==> config.mk <==
export PLATFORM = asap7
export DESIGN_NAME = comp_mult_stream
export DESIGN_NICKNAME = d
export VERILOG_FILES = /design/src/rtl/comp_mult_stream.sv
export SDC_FILE = /design/constraint.sdc
export NUM_CORES = 2
export LEC_CHECK = 0
export BUFFER_PORTS_ARGS = -buffer_cell BUFx2_ASAP7_75t_R
export CORE_ASPECT_RATIO = 1.75
export CORE_MARGIN = 1.5
export CORE_UTILIZATION = 65
export CORNER = BC
export CTS_CLUSTER_DIAMETER = 20
export DETAILED_ROUTE_END_ITERATION = 12
export PLACE_DENSITY = 0.87
export SLEW_MARGIN = 20
export SYNTH_ARGS = -nofsm -noshare
export SYNTH_HDL_FRONTEND = slang
export SYNTH_SLANG_ARGS = --single-unit
export TNS_END_PERCENT = 10
==> constraint.sdc <==
# times in ps, capacitances in fF
create_clock -name i_clk -period 948 [get_ports i_clk]
set_input_delay 47.4 -clock i_clk [delete_from_list [all_inputs] [get_ports i_clk]]
set_output_delay 47.4 -clock i_clk [all_outputs]
set_load 0.5 [all_outputs]
==> src/rtl/comp_mult_stream.sv <==
// comp_mult_stream: streaming complex multiplier z = x*y or x*conj(y) with valid/ready backpressure
// Four stages (operands, products, sums, round/shift/saturate); data registers on S1-S3 carry no reset.
module comp_mult_stream #(
  parameter int INPUT_WIDTH_I  = 18,
  parameter int INPUT_WIDTH_II = 18,
  parameter int OUTPUT_WIDTH   = 18,
  parameter int WRAP_SATURATE  = 1,
  parameter int SHIFT_WIDTH    = 6
) (
  input  logic                             i_clk,
  input  logic                             i_rst_p,
  input  logic signed [INPUT_WIDTH_I-1:0]  i_a,
  input  logic signed [INPUT_WIDTH_I-1:0]  i_b,
  input  logic signed [INPUT_WIDTH_II-1:0] i_c,
  input  logic signed [INPUT_WIDTH_II-1:0] i_d,
  input  logic                             i_conj,
  input  logic [SHIFT_WIDTH-1:0]           i_shift,
  input  logic                             i_valid,
  output logic                             o_ready,
  output logic signed [OUTPUT_WIDTH-1:0]   o_r,
  output logic signed [OUTPUT_WIDTH-1:0]   o_im,
  output logic                             o_ovf,
  output logic                             o_valid,
  input  logic                             i_ready,
  output logic                             o_ovf_sticky,
  input  logic                             i_clr_ovf
);
  localparam int IA   = INPUT_WIDTH_I;
  localparam int IC   = INPUT_WIDTH_II;
  localparam int OW   = OUTPUT_WIDTH;
  localparam int W    = IA + IC + 3;
  localparam int SMAX = IA + IC + 1;
  localparam logic signed [W:0] MAXV = {{(W - OW + 2){1'b0}}, {(OW - 1){1'b1}}};
  localparam logic signed [W:0] MINV = {{(W - OW + 2){1'b1}}, {(OW - 1){1'b0}}};
  logic r_v1, r_v2, r_v3, r_v4;
  logic w_en1, w_en2, w_en3, w_en4;
  logic signed [IA-1:0] r_a1, r_b1;
  logic signed [IC-1:0] r_c1;
  logic signed [IC:0]   r_d1, w_dn;
  logic signed [IA:0]   r_ab1, w_ab;
  logic signed [IC+1:0] r_cd1, w_cd;
  logic [SHIFT_WIDTH-1:0] r_sh1, r_sh2, r_sh3;
  logic signed [W-1:0] r_ac2, r_bd2, r_k2, r_zr3, r_zi3;
  logic [31:0] w_s;
  logic [OW:0] w_rr, w_ri;
  logic signed [OW-1:0] r_r, r_im;
  logic r_ovf, r_sticky;
  // Round half up, arithmetic shift, then clamp or wrap; returns {ovf, value}
  function automatic logic [OW:0] f_rnd(input logic signed [W-1:0] z, input logic [31:0] s);
    logic signed [W:0] h, v;
    logic hi, lo;
    h = (s == 0) ? '0 : (W + 1)'(1) << (s - 1);
    v = (W + 1)'(z) + h;
    v = v >>> s;
    hi = v > MAXV;
    lo = v < MINV;
    f_rnd = {hi | lo, (WRAP_SATURATE != 0 && hi) ? MAXV[OW-1:0] :
                      (WRAP_SATURATE != 0 && lo) ? MINV[OW-1:0] : v[OW-1:0]};
  endfunction
  assign w_en4   = !r_v4 | i_ready;
  assign w_en3   = !r_v3 | w_en4;
  assign w_en2   = !r_v2 | w_en3;
  assign w_en1   = !r_v1 | w_en2;
  assign o_ready = w_en1 & !i_rst_p;
  always_comb begin
    w_dn = i_conj ? -{i_d[IC-1], i_d} : {i_d[IC-1], i_d};
    w_ab = {i_a[IA-1], i_a} + {i_b[IA-1], i_b};
    w_cd = {{2{i_c[IC-1]}}, i_c} + {w_dn[IC], w_dn};
    w_s  = (32'(r_sh3) > 32'(SMAX)) ? 32'(SMAX) : 32'(r_sh3);
    w_rr = f_rnd(r_zr3, w_s);
    w_ri = f_rnd(r_zi3, w_s);
  end
  always_ff @(posedge i_clk) begin
    if (w_en1 & i_valid) begin
      r_a1  <= i_a;
      r_b1  <= i_b;
      r_c1  <= i_c;
      r_d1  <= w_dn;
      r_ab1 <= w_ab;
      r_cd1 <= w_cd;
      r_sh1 <= i_shift;
    end
    if (w_en2 & r_v1) begin
      r_ac2 <= W'(r_a1) * W'(r_c1);
      r_bd2 <= W'(r_b1) * W'(r_d1);
      r_k2  <= W'(r_ab1) * W'(r_cd1);
      r_sh2 <= r_sh1;
    end
    if (w_en3 & r_v2) begin
      r_zr3 <= r_ac2 - r_bd2;
      r_zi3 <= r_k2 - r_ac2 - r_bd2;
      r_sh3 <= r_sh2;
    end
  end
  always_ff @(posedge i_clk) begin
    if (i_rst_p) begin
      r_v1     <= 1'b0;
      r_v2     <= 1'b0;
      r_v3     <= 1'b0;
      r_v4     <= 1'b0;
      r_r      <= '0;
      r_im     <= '0;
      r_ovf    <= 1'b0;
      r_sticky <= 1'b0;
    end else begin
      if (w_en1) r_v1 <= i_valid;
      if (w_en2) r_v2 <= r_v1;
      if (w_en3) r_v3 <= r_v2;
      if (w_en4) r_v4 <= r_v3;
      if (w_en4 & r_v3) begin
        r_r   <= w_rr[OW-1:0];
        r_im  <= w_ri[OW-1:0];
        r_ovf <= w_rr[OW] | w_ri[OW];
      end
      r_sticky <= (r_v4 & i_ready & r_ovf) | (r_sticky & !i_clr_ovf);
    end
  end
  assign o_r          = r_r;
  assign o_im         = r_im;
  assign o_valid      = r_v4;
  assign o_ovf        = r_ovf & r_v4;
  assign o_ovf_sticky = r_sticky;
endmodule

[After elaboration in Yosys (flattened, before gate mapping)]
Index checks and enable logic that the tools add are counted.
Word-level totals
  bits in registers: 367
  input bits: 84
  output and inout port bits: 40
  logic and storage cells: 73
Cells by class
  $add $sub $neg: 9
  $mul: 3
  magnitude comparators: 5
  shifts and indexed selects: 3
  multiplexer cells: 7
  bitwise gates (word level): 17
  reductions and logical operators: 7
Operators with widths (count)
  39-bit subtractor: 3
  39-bit by 40-bit adder with 40-bit output: 2
  40-bit by 18-bit greater-than comparator with 1-bit output (second input constant): 2
  40-bit by 18-bit less-than comparator with 1-bit output (second input constant): 2
  40-bit by 6-bit >>> shifter with 40-bit output: 2
  18-bit two-way mux: 4
  40-bit two-way mux: 1
  1-bit by 32-bit left shift with 40-bit output (first input constant): 1
  19-bit by 20-bit multiplier with 39-bit output: 1
  18-bit by 19-bit multiplier with 37-bit output: 1
  18-bit by 18-bit multiplier with 36-bit output: 1
  32-bit zero test: 1
  18-bit by 19-bit adder with 20-bit output: 1
  18-bit by 18-bit adder with 19-bit output: 1
  19-bit two-way mux: 1
  19-bit negation: 1
  1-bit AND: 9
  1-bit bitwise OR: 8
  6-bit by 1-bit subtractor with 7-bit output (second input constant): 1
  6-bit greater-than comparator (second input constant): 1
  1-bit zero test: 6
  6-bit two-way mux: 1

[Longest topological paths before layout]
  word-level depth: 10
  depth in mapped cells: 38
  depth with buffers taken out: 38

[Least setup slack after synthesis]
No wires, ideal clock.
  kind: register -> register
  start: register r_cd1[0]
  end: register r_k2[36]
  library setup time: 15.2 ps
  arrival time: 889.5 ps
  data required time: 932.8 ps
  slack: 43.3 ps
  cell stages (with the launch flop): 33
  buffers on the path: 3
  clock period less this slack: 904.7 ps
  cell sequence: DFFHQNx1 -> BUFx2 -> BUFx2 -> BUFx2 -> NOR2x1 -> FAx1 -> INVx1 -> FAx1 -> INVx1 -> AND3x1 -> FAx1 -> XOR2x2 -> FAx1 -> NOR2x1 -> NAND2x1 -> AO21x1 -> OA211x2 -> AO21x1 -> AO21x1 -> AO31x2 -> AO21x1 -> AND3x1 -> AOI221x1 -> OA211x2 -> OR2x2 -> OA221x2 -> OR4x1 -> OA21x2 -> AO21x1 -> AOI22x1 -> FAx1 -> AND2x2 -> AO21x1
Between the ends
  word-level cells in the longest chain between the ends: 1
RTL lines
  start: declaration: line 41  | logic signed [IC+1:0] r_cd1, w_cd;
  start signal: assignment: line 80  | r_cd1 <= w_cd;
  19-bit by 20-bit multiplier with 39-bit output: line 86  | r_k2 <= W'(r_ab1) * W'(r_cd1);
  end signal: assignment: line 86
  end: declaration: line 43  | logic signed [W-1:0] r_ac2, r_bd2, r_k2, r_zr3, r_zi3;
Every way passes these cells.
A chain may end at the register's enable or synchronous reset.

[Worst setup path in the final report]
  start: register r_b1[6]
  end: register r_bd2[35]
Between the ends
  word-level cells in the longest chain between the ends: 1
RTL lines
  start: declaration: line 37  | logic signed [IA-1:0] r_a1, r_b1;
  start signal: assignment: line 76  | r_b1 <= i_b;
  18-bit by 19-bit multiplier with 37-bit output: line 85  | r_bd2 <= W'(r_b1) * W'(r_d1);
  end signal: assignment: line 85
  end: declaration: line 43
Every way passes these cells.

==> flow_metrics.py <==
metrics = {
    "global_routing": {
        "grt_use_total_pct": 15.5,
        "grt-ovfl-total": 0,
        "grt_max_degree": 76,
        "grt_pass1_vias": 72500,
        "grt_pass1_wl_um": 36800,
    },
    "clock_tree": {
        "ctsLongestPathBuffers": 3,
        "clkSlewWorstSetupHoldPaths_ps": 17,
        "clock_latency_ps": 76,
        "cts_max_level": 1,
        "cts_setup_buffers": 0,
        "cts.repair.resized": 0,
        "cts_hold_buf": 82,
        "tritoncts": "built",
        "root_buffer": "BUFx16f",
        "cts_buffers": 20,
        "clkSinkCount": 360,
    },
    "worst_setup_path": {
        "critPathSlowestCell": "DFFHQNx1",
        "cp-start-kind": "register",
        "critPathMaxFanout": 15,
        "critPathMaxStageDelay_ps": 88,
        "r2r_setup_slack_ps": 36,
        "worstSetupPathType": "register to register",
        "path_common_cell": "OA211x2",
        "required_ps": 1007,
        "arrival_ps": 971,
        "worstSetupEndpointType": "register",
    },
    "synth": {
        "yosysWarnings": 1,
        "syn_avg_cell_area_um2": 0.112,
        "synth_nets": 10200,
        "synth_cells": 9106,
        "ys.flop_type": "DFFHQNx1",
        "syn_area_um2": 1020,
        "synth.distinct_cells": 48,
        "yosysSeqAreaShare_pct": 10.3,
        "ys_ff_latch": 360,
        "async_flop_share_pct": 0,
    },
    "finish": {
        "fin_util_pct": 66.5,
        "syn2layout_area_growth_pct": 1.76,
        "drive_gt1_share_pct": 31.1,
        "antenna_cells": 0,
        "final_nets": 10100,
        "finalInstanceArea_um2": 1040,
    },
    "timing": {
        "maxSlewViolCount": 0,
        "hold_viol": 0,
        "setup_violations": 0,
        "tightest_slew_ps": 224,
        "setup_tns_ps": 0,
        "hold-worst-slack_ps": 9.66,
        "rsz0062_at_grt": "no",
        "fmax_mhz": 1100,
        "fin_skew_ps": 15.8,
        "period_needed_ps": 912,
        "finalCritPeriodShare_pct": 96.2,
        "max_slew_margin_pct": 30.1,
    },
    "routing": {
        "drtIter0Drc": 1761,
        "drtAntennaViolNets": 0,
        "dr.pass1.iters": 4,
        "wire_per_inst_um": 2.48,
        "via_per_inst": 7.69,
        "drc": 0,
        "vias": 73000,
        "routed_wl_um": 23500,
    },
    "place": {
        "io_buffers": 123,
        "place.gp.congestion": 0.670,
        "post_dp_cell_area_um2": 1020,
        "dpl.hpwl_um": 20300,
    },
    "floorplan": {
        "std_cell_rows": 193,
        "num_io_pins": 124,
        "core_um2": 1560,
        "dieArea_um2": 1820,
        "fp.dieW_um": 32.9,
        "die_y_um": 55.4,
        "start_util_pct": 65.4,
    },
    "worst_hold_path": {
        "hold_class": "input pin to register",
    },
    "job": {
        "cap_viol_max_count": 0,
    },
    "status": {
        "status": "complete, no violations",
    },
}
[cells in the mapped netlist, types with 109 or more instances]
master | instances | area share (%)
INVx1 | 1862 | 8.0
NOR2x1 | 1167 | 10
FAx1 | 1017 | 20
XNOR2x2 | 545 | 8.6
BUFx2 | 478 | 3.4
AO21x1 | 430 | 3.7
NAND2x1 | 402 | 3.4
AND2x2 | 383 | 3.3
DFFHQNx1 | 360 | 10
OA21x2 | 349 | 3.5
OR2x2 | 315 | 2.7
XOR2x2 | 281 | 4.4
MAJx2 | 229 | 2.9
OR3x1 | 213 | 1.8
AND3x1 | 169 | 1.5
OA211x2 | 168 | 1.9
AOI21x1 | 109 | 1.2
[layer usage]
metal	wire length [um]	track usage, %	share of wire, %
M2	5470	26.1	23
M3	13300	36.5	57
M4	2270	2.29	9.7
M5	2420	9.46	10
M7	62	0.305	0.26
M6	4	0.0102	0.017
[cell usage in the layout, fill, tap and decap left out, types with 281 or more instances in the layout]
master	n
AND2x2	382
NOR2x1	1165
OR2x2	314
XNOR2x2	545
INVx1	1862
DFFHQNx1	360
FAx1	1017
OA21x2	349
AO21x1	430
NAND2x1	398
XOR2x2	281
[registers in the layout, summed over array words and instances, names as in the netlist, 18 cells and up]
register and flops:
r_bd2 37, r_zr3 38, r_ab1 19, r_d1 19, r_ac2 36, o_r 18, r_zi3 39, r_b1 18
r_k2 39, o_im 18, r_a1 18, r_cd1 19, r_c1 18
[area by class of cell]
cell class              instances  area [um^2]
clock buffers                  28         10.0
clock inverters                 8         1.72
fillers                      7102          522
inverters                    1864         81.6
multi-input cells            6378          795
flip-flops and latches        360          105
well taps                     483         14.1
repair buffers                364         29.5
[per-stage QoR]
| step | setup WS (ps) | cells |
|---|---|---|
| floorplan | 43.3 | 9106 |
| global placement | 62.6 | 9367 |
| detailed placement | 46.2 | 9367 |
| CTS | 48.6 | 9485 |
| global route | 4.49 | 9485 |
| finish | 36.4 | 9485 |
[final timing paths]
path	cells past startpoint	to	start
max	29	r_bd2[35]$_DFFE_PP_	r_b1[6]$_DFFE_PP_
min	3	r_a1[17]$_DFFE_PP_	i_a[17]
max reg2reg	29	r_bd2[35]$_DFFE_PP_	r_b1[6]$_DFFE_PP_
min reg2reg	1	r_k2[0]$_DFFE_PP_	r_k2[0]$_DFFE_PP_
[cells by family after synthesis]
| logic type | share of synthesized area, % |
|---|---|
| simple gates | 24.7 |
| xor+xnor | 13.0 |
| fa+ha+maj | 23.3 |
| compound gates | 17.0 |
| buf+inv | 11.7 |
| flops | 10.3 |
[critical path: cells and delay by family, from the launching register on]
| kind | cells | cell delay [ps] |
|---|---|---|
| flops | 1 | 88 |
| xor+xnor | 3 | 89 |
| buf+inv | 1 | 13 |
| compound gates | 13 | 317 |
| simple gates | 6 | 156 |
| fa+ha+maj | 6 | 235 |
Power is not shown: default switching activity piles up to over one toggle a cycle in this logic, so the estimate is an artifact.
